## src/rtl/vend_pkg.sv

```systemverilog
// vend_pkg: controller states, coin codes, coin values and the per-cycle coin-sum helper.
// Latency: none, declarations only.
// Backpressure: not applicable.
package vend_pkg;

   typedef enum logic [1:0] {
      ST_IDLE     = 2'd0,
      ST_DISPENSE = 2'd1,
      ST_CHANGE   = 2'd2
   } state_e;

   typedef enum logic [1:0] {
      COIN_NONE    = 2'd0,
      COIN_NICKEL  = 2'd1,
      COIN_DIME    = 2'd2,
      COIN_QUARTER = 2'd3
   } coin_e;

   localparam logic [8:0] VAL_NICKEL  = 9'd5;
   localparam logic [8:0] VAL_DIME    = 9'd10;
   localparam logic [8:0] VAL_QUARTER = 9'd25;

   // Value of all coins presented in one cycle (0..40), kept at 9 bits so the
   // ceiling comparison against credit cannot overflow.
   function automatic logic [8:0] coin_sum(input logic n, input logic d, input logic q);
      logic [8:0] s;
      s = 9'd0;
      if (n) s = s + VAL_NICKEL;
      if (d) s = s + VAL_DIME;
      if (q) s = s + VAL_QUARTER;
      return s;
   endfunction

endpackage

```

## src/rtl/vend_change_pick.sv

```systemverilog
// vend_change_pick: greedy choice of the next change coin for a given credit.
// Latency: combinational, zero cycles.
// Backpressure: none; the caller holds credit stable while a coin is pending.
module vend_change_pick
   import vend_pkg::*;
(
   input  logic [7:0] credit,
   output logic [1:0] coin_code,
   output logic [7:0] coin_value
);

   // Largest coin not exceeding the credit; credit is always a multiple of 5,
   // so a nickel is the floor whenever change is still owed.
   always_comb begin
      coin_code  = COIN_NICKEL;
      coin_value = 8'(VAL_NICKEL);
      if (credit >= 8'(VAL_QUARTER)) begin
         coin_code  = COIN_QUARTER;
         coin_value = 8'(VAL_QUARTER);
      end else if (credit >= 8'(VAL_DIME)) begin
         coin_code  = COIN_DIME;
         coin_value = 8'(VAL_DIME);
      end
   end

endmodule

```

## src/rtl/vend_ctrl.sv

```systemverilog
// vend_ctrl: coin-accepting vending controller with dispense handshake and greedy change return.
// Latency: coins/requests act on the next posedge; dispense/ret_valid rise one cycle after the request.
// Backpressure: dispense holds until dispense_ack (or timeout); ret_valid/ret_coin hold while ret_ready is low.
module vend_ctrl
   import vend_pkg::*;
#(
   parameter int unsigned PRICE       = 100,
   parameter int unsigned MAX_CREDIT  = 200,
   parameter int unsigned ACK_TIMEOUT = 1000
) (
   input  logic       clk,
   input  logic       reset_n,
   input  logic       nickel,
   input  logic       dime,
   input  logic       quarter,
   input  logic       vend_req,
   input  logic       cancel,
   output logic       dispense,
   input  logic       dispense_ack,
   output logic       ret_valid,
   output logic [1:0] ret_coin,
   input  logic       ret_ready,
   output logic [7:0] credit,
   output logic       coin_reject,
   output logic       fault,
   output logic       busy
);

   localparam logic [9:0]  PRICE_W  = 10'(PRICE);
   localparam logic [9:0]  MAX_W    = 10'(MAX_CREDIT);
   localparam logic [15:0] TMO_LAST = 16'(ACK_TIMEOUT - 1);

   state_e      state_q, state_d;
   logic [7:0]  credit_q, credit_d;
   logic [15:0] timer_q, timer_d;
   logic        coin_reject_q, coin_reject_d;
   logic        fault_q, fault_d;

   logic [8:0]  sum;
   logic [9:0]  credit_w;
   logic        fits;
   logic [7:0]  acc;
   logic [1:0]  pick_code;
   logic [7:0]  pick_val;

   vend_change_pick u_pick (
      .credit     (credit_q),
      .coin_code  (pick_code),
      .coin_value (pick_val)
   );

   assign sum      = coin_sum(nickel, dime, quarter);
   assign credit_w = {2'b00, credit_q};

   // Next-state, credit, timer and one-cycle pulse computation.
   always_comb begin
      state_d       = state_q;
      credit_d      = credit_q;
      timer_d       = 16'd0;
      coin_reject_d = 1'b0;
      fault_d       = 1'b0;
      fits          = (credit_w + {1'b0, sum}) <= MAX_W;
      acc           = fits ? 8'(credit_w + {1'b0, sum}) : credit_q;
      case (state_q)
         ST_IDLE: begin
            // All-or-nothing coin acceptance against the ceiling.
            coin_reject_d = (sum != 9'd0) && !fits;
            credit_d      = acc;
            if (cancel) begin
               if (credit_q != 8'd0) state_d = ST_CHANGE;
            end else if (vend_req && (credit_w >= PRICE_W)) begin
               // Price check uses the registered credit, before this cycle's coins.
               credit_d = 8'({2'b00, acc} - PRICE_W);
               state_d  = ST_DISPENSE;
            end
         end
         ST_DISPENSE: begin
            coin_reject_d = (sum != 9'd0);
            if (dispense_ack) begin
               state_d = (credit_q != 8'd0) ? ST_CHANGE : ST_IDLE;
            end else if (timer_q == TMO_LAST) begin
               // Mechanism never confirmed: give the price back as change.
               credit_d = 8'(credit_w + PRICE_W);
               fault_d  = 1'b1;
               state_d  = ST_CHANGE;
            end else begin
               timer_d = timer_q + 16'd1;
            end
         end
         ST_CHANGE: begin
            coin_reject_d = (sum != 9'd0);
            if (credit_q == 8'd0) begin
               state_d = ST_IDLE;
            end else if (ret_ready) begin
               credit_d = credit_q - pick_val;
               if (credit_q == pick_val) state_d = ST_IDLE;
            end
         end
         default: state_d = ST_IDLE;
      endcase
   end

   // All controller state; reset loses any credit held.
   always_ff @(posedge clk or negedge reset_n) begin
      if (!reset_n) begin
         state_q       <= ST_IDLE;
         credit_q      <= 8'd0;
         timer_q       <= 16'd0;
         coin_reject_q <= 1'b0;
         fault_q       <= 1'b0;
      end else begin
         state_q       <= state_d;
         credit_q      <= credit_d;
         timer_q       <= timer_d;
         coin_reject_q <= coin_reject_d;
         fault_q       <= fault_d;
      end
   end

   assign dispense    = (state_q == ST_DISPENSE);
   assign ret_valid   = (state_q == ST_CHANGE);
   assign ret_coin    = ret_valid ? pick_code : COIN_NONE;
   assign busy        = (state_q != ST_IDLE);
   assign credit      = credit_q;
   assign coin_reject = coin_reject_q;
   assign fault       = fault_q;

endmodule

```

## config.mk

```make
export PLATFORM = ihp-sg13g2
export DESIGN_NAME = vend_ctrl
export DESIGN_NICKNAME = d
export VERILOG_FILES = /design/src/rtl/vend_pkg.sv /design/src/rtl/vend_change_pick.sv /design/src/rtl/vend_ctrl.sv
export SDC_FILE = /design/constraint.sdc
export NUM_CORES = 1
export LEC_CHECK = 0
export BUFFER_PORTS_ARGS = -buffer_cell sg13g2_buf_4
export CORE_MARGIN = 18
export CORE_UTILIZATION = 30
export DETAILED_ROUTE_END_ITERATION = 8
export HOLD_SLACK_MARGIN = 0.12
export SETUP_SLACK_MARGIN = 0.5
export SYNTH_ARGS = -nofsm -noshare
export SYNTH_HDL_FRONTEND = slang
export SYNTH_SLANG_ARGS = --single-unit
```

## constraint.sdc

```tcl
create_clock -name clk -period 1.9 [get_ports clk]
set_input_delay 0.19 -clock clk [delete_from_list [all_inputs] [get_ports clk]]
set_output_delay 0.19 -clock clk [all_outputs]
set_load 0.05 [all_outputs]
```

Word level (Yosys, flattened, before mapping)
Cells that the tools add are included.
Widths: inputs -> output; s select.
- add/sub/neg operators: 7
- equal/unequal tests: 13
- multiplexer cells: 33
- order comparisons: 4
- reductions and logical operators: 12
- operators with widths (kind ; number):
    $mux 8 ; 8
    $mux 16 ; 3
    $mux 2 ; 12
    $pmux 8 s3 ; 1
    $mux 9 ; 2
    $add 16x1->16 const B ; 1
    $eq 16x10->1 const B ; 1
    $add 8x9->10 ; 1
    $le 10x8->1 const B ; 1
    $reduce_and 5->1 ; 2
    $add 9x4->9 const B ; 1
    $add 9x5->9 const B ; 1
    $ne 3x1->1 const B ; 3
    $reduce_bool 9->1 ; 1
    $add 8x7->8 const B ; 1
    $eq 8x8->1 ; 1
    $ge 8x4->1 const B ; 1
    $ge 8x5->1 const B ; 1
    $ge 8x7->1 const B ; 1
    $logic_not 8->1 ; 1
    $reduce_bool 8->1 ; 1
    $sub 8x7->8 const B ; 1
    $sub 8x8->8 ; 1
    $ne 3x3->1 const B ; 2
    other kinds (15) ; 20
- logic and storage cells: 74
- input bits: 9
- register bits: 28
- output and inout port bits: 15

Depth between registers and ports, before layout
Gate-level depths: netlist of run 1.
- depth in word-level cells: 12
- depth in mapped cells: 16
- depth with buffers taken out: 11

Hierarchy
A second synthesis of run 1 with hierarchy kept.
- cells, all modules: 423
- area, all modules: 5480.9 µm²
- by module, submodules not included (module ; cells each ; area each (µm²) ; instances ; seq. area each (µm²)):
    vend_ctrl ; 407 ; 5334.0 ; 1 ; 1371.7
    vend_change_pick ; 16 ; 147.0 ; 1 ; 0.0

Worst setup path after synthesis of run 1
No wires, ideal clock.
- path type: reg-to-reg
- from: register credit_q[0] (netlist: credit[0])
- to: register credit_q[4] (netlist: credit[4])
- path buffers: 3
- stages on the path, launching flop included: 15
- period minus slack after synthesis: 2077 ps
- library setup time: 124 ps
- data required time: 1776 ps
- setup slack: -177 ps
- arrival: 1954 ps
- cell sequence: dfrbpq_1 buf_4 nand2b_1 a21oi_1 o21ai_1 buf_2 and4_1 buf_4 nor4_2 nor3_1 o21ai_1 nand2_2 mux2_2 a221oi_1 nand3b_1
- longest elaborated chain between the ends: 7
- elaborated cells on any way between the ends: 22
- those cells by class: add/sub: 4; order compare: 4; eq/ne: 1; mux: 10; reduce/logical: 3
- RTL lines (what ; RTL line ; source):
    from (decl) ; vend_ctrl.sv:34 ; logic [7:0] credit_q, credit_d;
    from (signal assigned) ; vend_ctrl.sv:113 ; credit_q <= credit_d;
    $add 8x9->10 or $ge 8x4->1 (tied branches) ; vend_ctrl.sv:63, vend_change_pick.sv:20 ;
    $le 10x8->1 or $mux 4 (tied branches) ; vend_ctrl.sv:62, vend_change_pick.sv:20 ;
    $mux 8, on equally long branches ; vend_ctrl.sv:63, vend_change_pick.sv:17 ;
    $sub 8x7->8 or $sub 8x8->8 (tied branches) ; vend_ctrl.sv:73, vend_ctrl.sv:95 ;
    $mux 8, on equally long branches ; vend_ctrl.sv:71, vend_ctrl.sv:94 ;
    $mux 8, on equally long branches ; vend_ctrl.sv:69, vend_ctrl.sv:92 ;
    $pmux 8 s3 ; vend_ctrl.sv:64 ; case (state_q)
Parallel ways exist; a longest one is shown, timed or not. The select of a mux whose other input is x is not followed.
A chain may end at the register's enable or synchronous reset.

Worst setup path in the final report of run 1
- from: register credit_q[1] (netlist: credit[1])
- to: register credit_q[5] (netlist: credit[5])
Same word-level chain as after synthesis.

==> results of run 1 <==
placed cells by master, fill, tap and decap left out, drive strengths merged, types with 7 or more instances in the layout:
cell type  Yosys  routed
nor2          51      51
nand3         19      19
a221oi        10      10
a21oi         28      28
dfrbpq        28      28
nor3          13      13
o21ai         43      43
buf           37     163
and2          13      13
nand2b        13      13
inv           17      17
a22oi         17      17
or2            7       7
xor2          13      13
xnor2         17      17
nand2         27      27
tightest hold or removal path, cell delays in order:
cell	delay (ns)
buf_4	0.07
nand2b_1	0.07
o21ai_1	0.05
repair_timing:
item,4_1_cts,5_1_grt
endpoints found under the setup margin,11,15
gates resized for setup,7,32
setup buffers,11,24
pin swaps,18,24
cloned,0,0
endpoints found under the hold margin,0,0
worst max path at each step:
| stage | from | to | slack, ns | cells past startpoint |
|---|---|---|---|---|
| final | credit[1]$_DFFE_PN0P_ | credit[5]$_DFFE_PN0P_ | -0.14 | 13 |
| after global routing | credit[1]$_DFFE_PN0P_ | credit[5]$_DFFE_PN0P_ | -0.28 | 13 |
| after CTS | credit[0]$_DFFE_PN0P_ | credit[5]$_DFFE_PN0P_ | -0.06 | 13 |
| after detailed placement | dime | credit[4]$_DFFE_PN0P_ | -0.17 | 13 |
| after global placement | dime | credit[4]$_DFFE_PN0P_ | -0.06 | 13 |
| after floorplan | dime | credit[6]$_DFFE_PN0P_ | -0.06 | 16 |
cell families (layout without fill, tap and decap cells):
group	after synthesis	count (layout)	synth area share
AO/OA/AOI/OAI	104	104	0.210
AND/OR/NAND/NOR	175	175	0.310
multiplexers	4	4	0.0152
XOR/XNOR	30	30	0.0871
buffers and inverters	54	180	0.104
flip-flops	28	28	0.274
state kept, by name (all words and copies together) (netlist names):
signal	flops
timer_q	16
state_q	2
credit	8
coin_reject	1
fault	1
routing by layer:
metal	share of wire	track usage	vias to the layer above
Metal4	0.052	0.00236	0
Metal5	0	0	-
Metal2	0.51	0.141	1420
Metal3	0.44	0.0900	124
Metal1	-	-	1637
cell type report:
cell class              instances  share of cell area
multi-input cells             313               0.515
repair buffers                155               0.229
flip-flops and latches         28               0.224
inverters                      17              0.0167
clock buffers                   8              0.0153
per-stage QoR:
stage                     TNS [ns]  hold WS (ns)  power, W  instances
after floorplan             -0.164         0.267   0.00273        395
after global placement      -0.348         0.280   0.00341        478
after detailed placement     -1.25         0.282   0.00343        478
after CTS                   -0.375         0.196   0.00376        497
after global routing         -2.27         0.195   0.00431        521
final                       -0.959         0.202   0.00399        521
report_power, final:
part	switching, W	internal [W]
clock	0.000129	0.000115
combinational	0.00150	0.00118
sequential	0.000107	0.000956
==> results.tsv, run 1 <==
metric	value	unit
outcome	finished with violations	
violations	setup timing	
ir_drop	9.64	mV
critPathBufInv	2	
syn2layout_area_growth	23.5	%
ff_latch_area	1390	um2
min_delay_worst_endpoint	state_q[0]$_DFFE_PN0P_	
hold_viol_final	0	
synthesis.area	5000	um2
p_leak	642	nW
drv_fanout	0	
nets	529	
metal4_length	593	um
reg2reg_from	credit[1]$_DFFE_PN0P_	
yosys-top-cells-area	dfrbpq_1, o21ai_1, nor2_1	
finalWorstSetupSlack	-0.136	ns
cts_tree	done	
worst_pin_slew	0.284	ns
fin_crit	2.04	ns
gr-total-overflow	0	
dieWidth	165	um
fp.dieH	165	um
finalWirelength	11.3	mm
path_clk_slew	0.06	ns
place_hpwl	8.79	mm
dr.pass1.iters	4	
grt_start_max_net_pins	9	
fmax	491	MHz
cp_slowest_cell	a221oi_1	
clock_latency	0.20	ns
ys.flop_type	dfrbpq_1	
worstPathRequired	1.97	ns
yosysWarnings	1	
synth_nets	404	
die_area	27300	um2
wl_metal3	5.00	mm
post-synth-top-count-cell	nor2_1	
routed_via_density	6.11	
start_util	0.312	
reg2regPathDepth	13	
ctsHtreeMaxLevel	2	
cp_max_fo	6	
gp_congestion	0.477	
finalCritPeriodShare	1.07	
ys_ff_latch	28	
crit_path_start_kind	flip-flop	
power_per_cell_area	647	nW/um2
fin_util	0.385	
diodes	0	
rsz0062_at_grt	yes	
place_area	5680	um2
wl_per_cell	21.7	um
cts-hold-fix-buffers	0	
vias	3181	
fill_cells	1072	
reg2reg_to	credit[5]$_DFFE_PN0P_	
path_cells	a21oi_2, a22oi_1, a221oi_1, buf_1, nand2_2, a221oi_1, xnor2_1, a21oi_1, o21ai_1, buf_1, mux2_2, nand4_1, nand3b_1	
wl_metal2	5.72	mm
setup_viol	9	
io_buffers	23	
hold_start	cancel	
postSynthAreaPerCell	12.7	um2
drtIter0Drc	209	
grt_pass1_vias	3095	
drv_cap	0	
drv_slew	0	
stdcell_area	6180	um2
hold_path_depth	3	
drc	0	
synth_commonest_cells	nor2_1, o21ai_1, a21oi_1, dfrbpq_1, nand2_1	
synthDistinctLibCells	35	
place_ws	-0.171	ns
crit_family	compound AO/OA/AOI/OAI gates	
r2r_setup_slack	-0.14	ns
antenna_found_initial	0	
skew	0.00832	ns
taps	0	
fp-row-count	33	
max_stage_delay	0.29	ns
synthCells	395	
ios	24	
hold_path_class	input port to flip-flop	
yosysSeqAreaShare	0.274	
multi_input_area	3180	um2
synth_top_cell_area_share	0.274	
path_class	flip-flop to flip-flop	
cp.arrival	2.10	ns
ctsLongestPathBuffers	2	
gr-usage-all-layers	0.0570	
cts.sinks	28	
end_kind	flip-flop	
placeableCoreArea	16000	um2
relSlewSlack	0.887	
synth.largest_area_cell	dfrbpq_1	
drtAntennaViolNets	0	
cts_made_buffers	5	
drive_gt1_frac	0.167	
grt_pass1_wl	18.5	mm
cts_root_buffer	buf_4	
No activity file was read; power rests on OpenSTA's default activity.
==> inputs of run 2 (changes only) <==
- SKIP_LAST_GASP: default -> 1
==> results.tsv, run 2 (same netlist as run 1, synthesis figures left out) <==
metric	value	unit	change
io_buffers	23		unchanged
cts-hold-fix-buffers	0		unchanged
fin_crit	2.08	ns	+0.0453 ns
grt_pass1_vias	3095		unchanged
antenna_found_initial	0		unchanged
drv_cap	0		unchanged
worstPathRequired	1.97	ns	about the same
max_stage_delay	0.32	ns	+0.03 ns
hold_path_class	input port to flip-flop		
clock_latency	0.20	ns	about the same
wl_metal2	5.79	mm	+1.2%
drtIter0Drc	171		-18%
place_ws	-0.171	ns	unchanged
taps	0		unchanged
start_util	0.312		unchanged
fp.dieH	165	um	unchanged
cts_root_buffer	buf_4		
ios	24		unchanged
cts_made_buffers	5		unchanged
power.share.clock	0.062		about the same
drc	0		unchanged
outcome	finished with violations		
final_common_cell	buf_1		
ir_drop	9.23	mV	-4.2%
rsz0062_at_grt	yes		
hold_viol_final	0		unchanged
largest_reg_flops	16		unchanged
dieWidth	165	um	unchanged
placeableCoreArea	16000	um2	unchanged
cp.arrival	2.15	ns	+0.05 ns
vias	3151		-0.94%
swShare	0.437		+0.00145
skew	0.00771	ns	-0.000618 ns
setup_viol	9		unchanged
comb_power_share	0.670		-0.003
top_layer	Metal4		
drtAntennaViolNets	0		unchanged
nets	530		+0.19%
cts.sinks	28		unchanged
wl_metal3	5.03	mm	+0.62%
die_area	27300	um2	unchanged
power.switching	0.00173	W	-0.45%
drv_slew	0		unchanged
crit_path_start_kind	flip-flop		
fill_cells	1074		+0.19%
fp-row-count	33		unchanged
gr-total-overflow	0		unchanged
power_per_cell_area	643	nW/um2	-0.55%
grt_start_max_net_pins	9		unchanged
ctsLongestPathBuffers	2		unchanged
end_kind	flip-flop		
routed_via_density	6.04		-1.1%
diodes	0		unchanged
path_clk_slew	0.06	ns	about the same
drive_gt1_frac	0.165		-0.00224
seq_power_share	0.268		+0.002
crit_family	compound AO/OA/AOI/OAI gates		
metal4_length	488	um	-18%
cp_max_fo	6		unchanged
fmax	481	MHz	-2.2%
p_leak	642	nW	about the same
final_cell_mix	buf_1, nor2_1, o21ai_1		
drv_fanout	0		unchanged
ctsHtreeMaxLevel	2		unchanged
stdcell_area	6160	um2	-0.24%
place_hpwl	8.79	mm	unchanged
path_class	flip-flop to flip-flop		
relSlewSlack	0.871		-0.0152
p_int	0.00223	W	-1.0%
finalPower	0.00396	W	-0.78%
worst_pin_slew	0.322	ns	+0.0381 ns
critPathBufInv	2		unchanged
violations	setup timing		
syn2layout_area_growth	23.2	%	
finalCritPeriodShare	1.10		+0.0238
cts_tree	done		
dr.pass1.iters	4		unchanged
path_cells	a21oi_2, a22oi_1, a221oi_1, buf_1, nand2_2, a221oi_1, xnor2_1, a21oi_1, o21ai_1, buf_1, mux2_2, nand4_1, nand3b_1		
finalWorstSetupSlack	-0.181	ns	-0.0453 ns
gr-usage-all-layers	0.0570		unchanged
gp_congestion	0.477		unchanged
regMostFlops	timer_q		
wl_per_cell	21.7	um	-0.23%
finalWirelength	11.3	mm	about the same
cp_slowest_cell	a221oi_1		
place_area	5680	um2	unchanged
grt_pass1_wl	18.5	mm	unchanged
[run 2: power by group through the flow]
stage          logic (W)  clock network, W  registers (W)
2_1_floorplan    0.00156                 0        0.00116
3_3_place_gp     0.00233                 0        0.00107
3_5_place_dp     0.00236                 0        0.00107
4_1_cts          0.00244          0.000253        0.00106
5_1_grt          0.00293          0.000274        0.00108
6_report         0.00266          0.000244        0.00106
[run 2: final timing paths]
path,cells after the start,from,endpoint,slack [ns]
hold reg to reg,1,timer_q[0]$_DFF_PN0_,timer_q[0]$_DFF_PN0_,0.27
setup / recovery,13,credit[1]$_DFFE_PN0P_,credit[5]$_DFFE_PN0P_,-0.18
setup reg to reg,13,credit[1]$_DFFE_PN0P_,credit[5]$_DFFE_PN0P_,-0.18
hold / removal,3,cancel,state_q[0]$_DFFE_PN0P_,0.20
max in group asynchronous,3,reset_n,timer_q[4]$_DFF_PN0_,1.23
min in group asynchronous,1,reset_n,credit[3]$_DFFE_PN0P_,0.21
[run 2: area by class of cell]
| type | count | area [um2] | area share |
|---|---|---|---|
| Multi-Input combinational cell | 313 | 3170 | 0.515 |
| Timing Repair Buffer | 156 | 1410 | 0.228 |
| Sequential cell | 28 | 1390 | 0.225 |
| Inverter | 17 | 103 | 0.0168 |
| Clock buffer | 8 | 94.3 | 0.0153 |
[run 2: per-layer routing]
layer | up-vias | track usage
Metal5 | - | 0
Metal4 | 0 | 0.00236
Metal3 | 103 | 0.0900
Metal2 | 1410 | 0.141
Metal1 | 1638 | -
[run 2: per-stage QoR]
| stage | hold slack [ns] | util | TNS (ns) | instances |
|---|---|---|---|---|
| detailed placement | 0.282 | 0.354 | -1.25 | 478 |
| global route | 0.195 | 0.384 | -2.68 | 522 |
| CTS | 0.196 | 0.366 | -0.377 | 497 |
| finish | 0.203 | 0.384 | -1.35 | 522 |
| global placement | 0.280 | 0.354 | -0.348 | 478 |
| floorplan | 0.267 | - | -0.164 | 395 |
[run 2: worst min-delay path, delay by kind of cell]
kind / cells / cell delay [ns]
buf+inv: 1 / 0.07
simple gates: 1 / 0.07
compound gates: 1 / 0.05
[run 2: what timing repair did]
action	4_1_cts	5_1_grt
gates resized for setup	6	31
pin swaps	18	22
endpoints found under the setup margin	11	15
gates cloned	0	0
setup buffers	11	25
==> inputs of run 3 (changes only) <==
- clock period: 1.9 -> 2.1 ns (I/O delays scaled with it)
==> results.tsv, run 3 (same netlist as run 1, synthesis figures left out) <==
metric	value	unit	change
dr.pass1.iters	5		+1
io_buffers	23		unchanged
fin_crit	2.02	ns	-0.0597 ns
fin_tns_setup	0	ns	+1.35 ns
p_leak	666	nW	+3.7%
gr-total-overflow	0		unchanged
cts_made_buffers	5		unchanged
finalWirelength	10.9	mm	-3.2%
drc	0		unchanged
cp_max_fo	8		+2
fin_util	0.359		-0.0245
clock_latency	0.20	ns	about the same
fp.dieH	165	um	unchanged
grt_start_max_net_pins	9		unchanged
relSlewSlack	0.841		-0.0303
cp_common_cell	buf_1		
path_cells	nand3_1, buf_1, buf_1, buf_1, buf_1, buf_1, buf_1, a221oi_1, inv_1, nor2_1, and2_1, o21ai_1, nand2_2, mux2_2, a221oi_1, nand3b_1		
drv_slew	0		unchanged
gp_congestion	0.483		+1.2%
hold_viol_final	0		unchanged
diodes	0		unchanged
fp-row-count	33		unchanged
rsz0062_at_grt	yes		
skew	0.00739	ns	-0.000315 ns
grt_pass1_wl	17.7	mm	-4.1%
finalWorstSetupSlack	0.0789	ns	+0.260 ns
antenna_found_initial	0		unchanged
ios	24		unchanged
final_common_cell	buf_1		
max_stage_delay	0.24	ns	-0.08 ns
outcome	finished, final reports clean		
start_util	0.312		unchanged
final_cell_mix	buf_1, nor2_1, o21ai_1		
largest_reg_flops	16		unchanged
cp.arrival	2.10	ns	-0.05 ns
place_ws	-0.00992	ns	+0.161 ns
crit_family	buffers and inverters		
syn2layout_area_growth	15.3	%	
ctsLongestPathBuffers	2		unchanged
crit_path_start_kind	flip-flop		
vias	3050		-3.2%
cts_tree	done		
gr-usage-all-layers	0.0547		-0.00225
drtAntennaViolNets	0		unchanged
regMostFlops	timer_q		
dieWidth	165	um	unchanged
placeableCoreArea	16000	um2	unchanged
ctsHtreeMaxLevel	2		unchanged
die_area	27300	um2	unchanged
routed_via_density	6.37		+5.5%
drv_fanout	0		unchanged
taps	0		unchanged
critPathBufInv	7		+5
path_class	flip-flop to flip-flop		
setup_viol	0		-9
drtIter0Drc	163		-4.7%
worstPathRequired	2.18	ns	+0.21 ns
path_clk_slew	0.05	ns	about the same
drv_cap	0		unchanged
finalCritPeriodShare	0.962		-0.133
power_per_cell_area	591	nW/um2	-8.2%
ir_drop	19.1	mV	+110%
wl_per_cell	22.9	um	+5.5%
end_kind	flip-flop		
hold_path_class	input port to async pin		
cp_slowest_cell	dfrbpq_2		
nets	487		-8.1%
drive_gt1_frac	0.140		-0.0249
grt_pass1_vias	2977		-3.8%
fmax	495	MHz	+3.0%
worst_pin_slew	0.398	ns	+0.0760 ns
cts_root_buffer	buf_4		
cts.sinks	28		unchanged
place_hpwl	8.60	mm	-2.2%
[run 3: final timing paths]
path,startpoint,end,slack [ns],cells after the start
worst max register to register,credit[1]$_DFFE_PN0P_,credit[4]$_DFFE_PN0P_,0.08,16
worst max-delay path,credit[1]$_DFFE_PN0P_,credit[4]$_DFFE_PN0P_,0.08,16
max in group asynchronous,reset_n,timer_q[8]$_DFF_PN0_,1.41,3
worst min register to register,timer_q[0]$_DFF_PN0_,timer_q[0]$_DFF_PN0_,0.30,1
min in group clk,cancel,state_q[0]$_DFFE_PN0P_,0.23,3
worst min-delay path,reset_n,credit[1]$_DFFE_PN0P_,0.22,1
[run 3: repair_timing]
item / CTS / global route
endpoints found under the setup margin: 12 / 12
hold buffers: 0 / 0
resized for setup: 12 / 5
hold endpoints to repair: 0 / 0
setup buffers: 15 / 10
pin swaps: 22 / 7
[run 3: power breakdown]
part	internal [W]	total [W]	switching, W
registers	0.000862	0.000967	0.000105
clock network	0.000104	0.000217	0.000112
logic	0.000917	0.00222	0.00131
[run 3: cell type report]
| class | count | area, um2 |
|---|---|---|
| inverters | 17 | 103 |
| clock buffers | 8 | 94.3 |
| fillers | 1070 | 10300 |
| repair buffers | 113 | 1030 |
| multi-input cells | 313 | 3160 |
| flip-flops and latches | 28 | 1380 |
[run 3: through the flow]
stage,cell area [um2],total power [W],instances,hold WS (ns)
after floorplan,5070,0.00246,395,0.267
after global placement,5420,0.00296,446,0.286
after detailed placement,5420,0.00299,446,0.288
after CTS,5680,0.00334,469,0.213
after global routing,5770,0.00365,479,0.207
final,5770,0.00341,479,0.223
[run 3: per-layer routing]
metal / up-vias / part of all wire / routed length [um] / GRT usage
Metal2: 1389 / 0.52 / 5740 / 0.141
Metal3: 107 / 0.43 / 4700 / 0.0836
Metal5: - / 0 / 0 / 0
Metal1: 1554 / - / - / -
Metal4: 0 / 0.046 / 505 / 0.00101
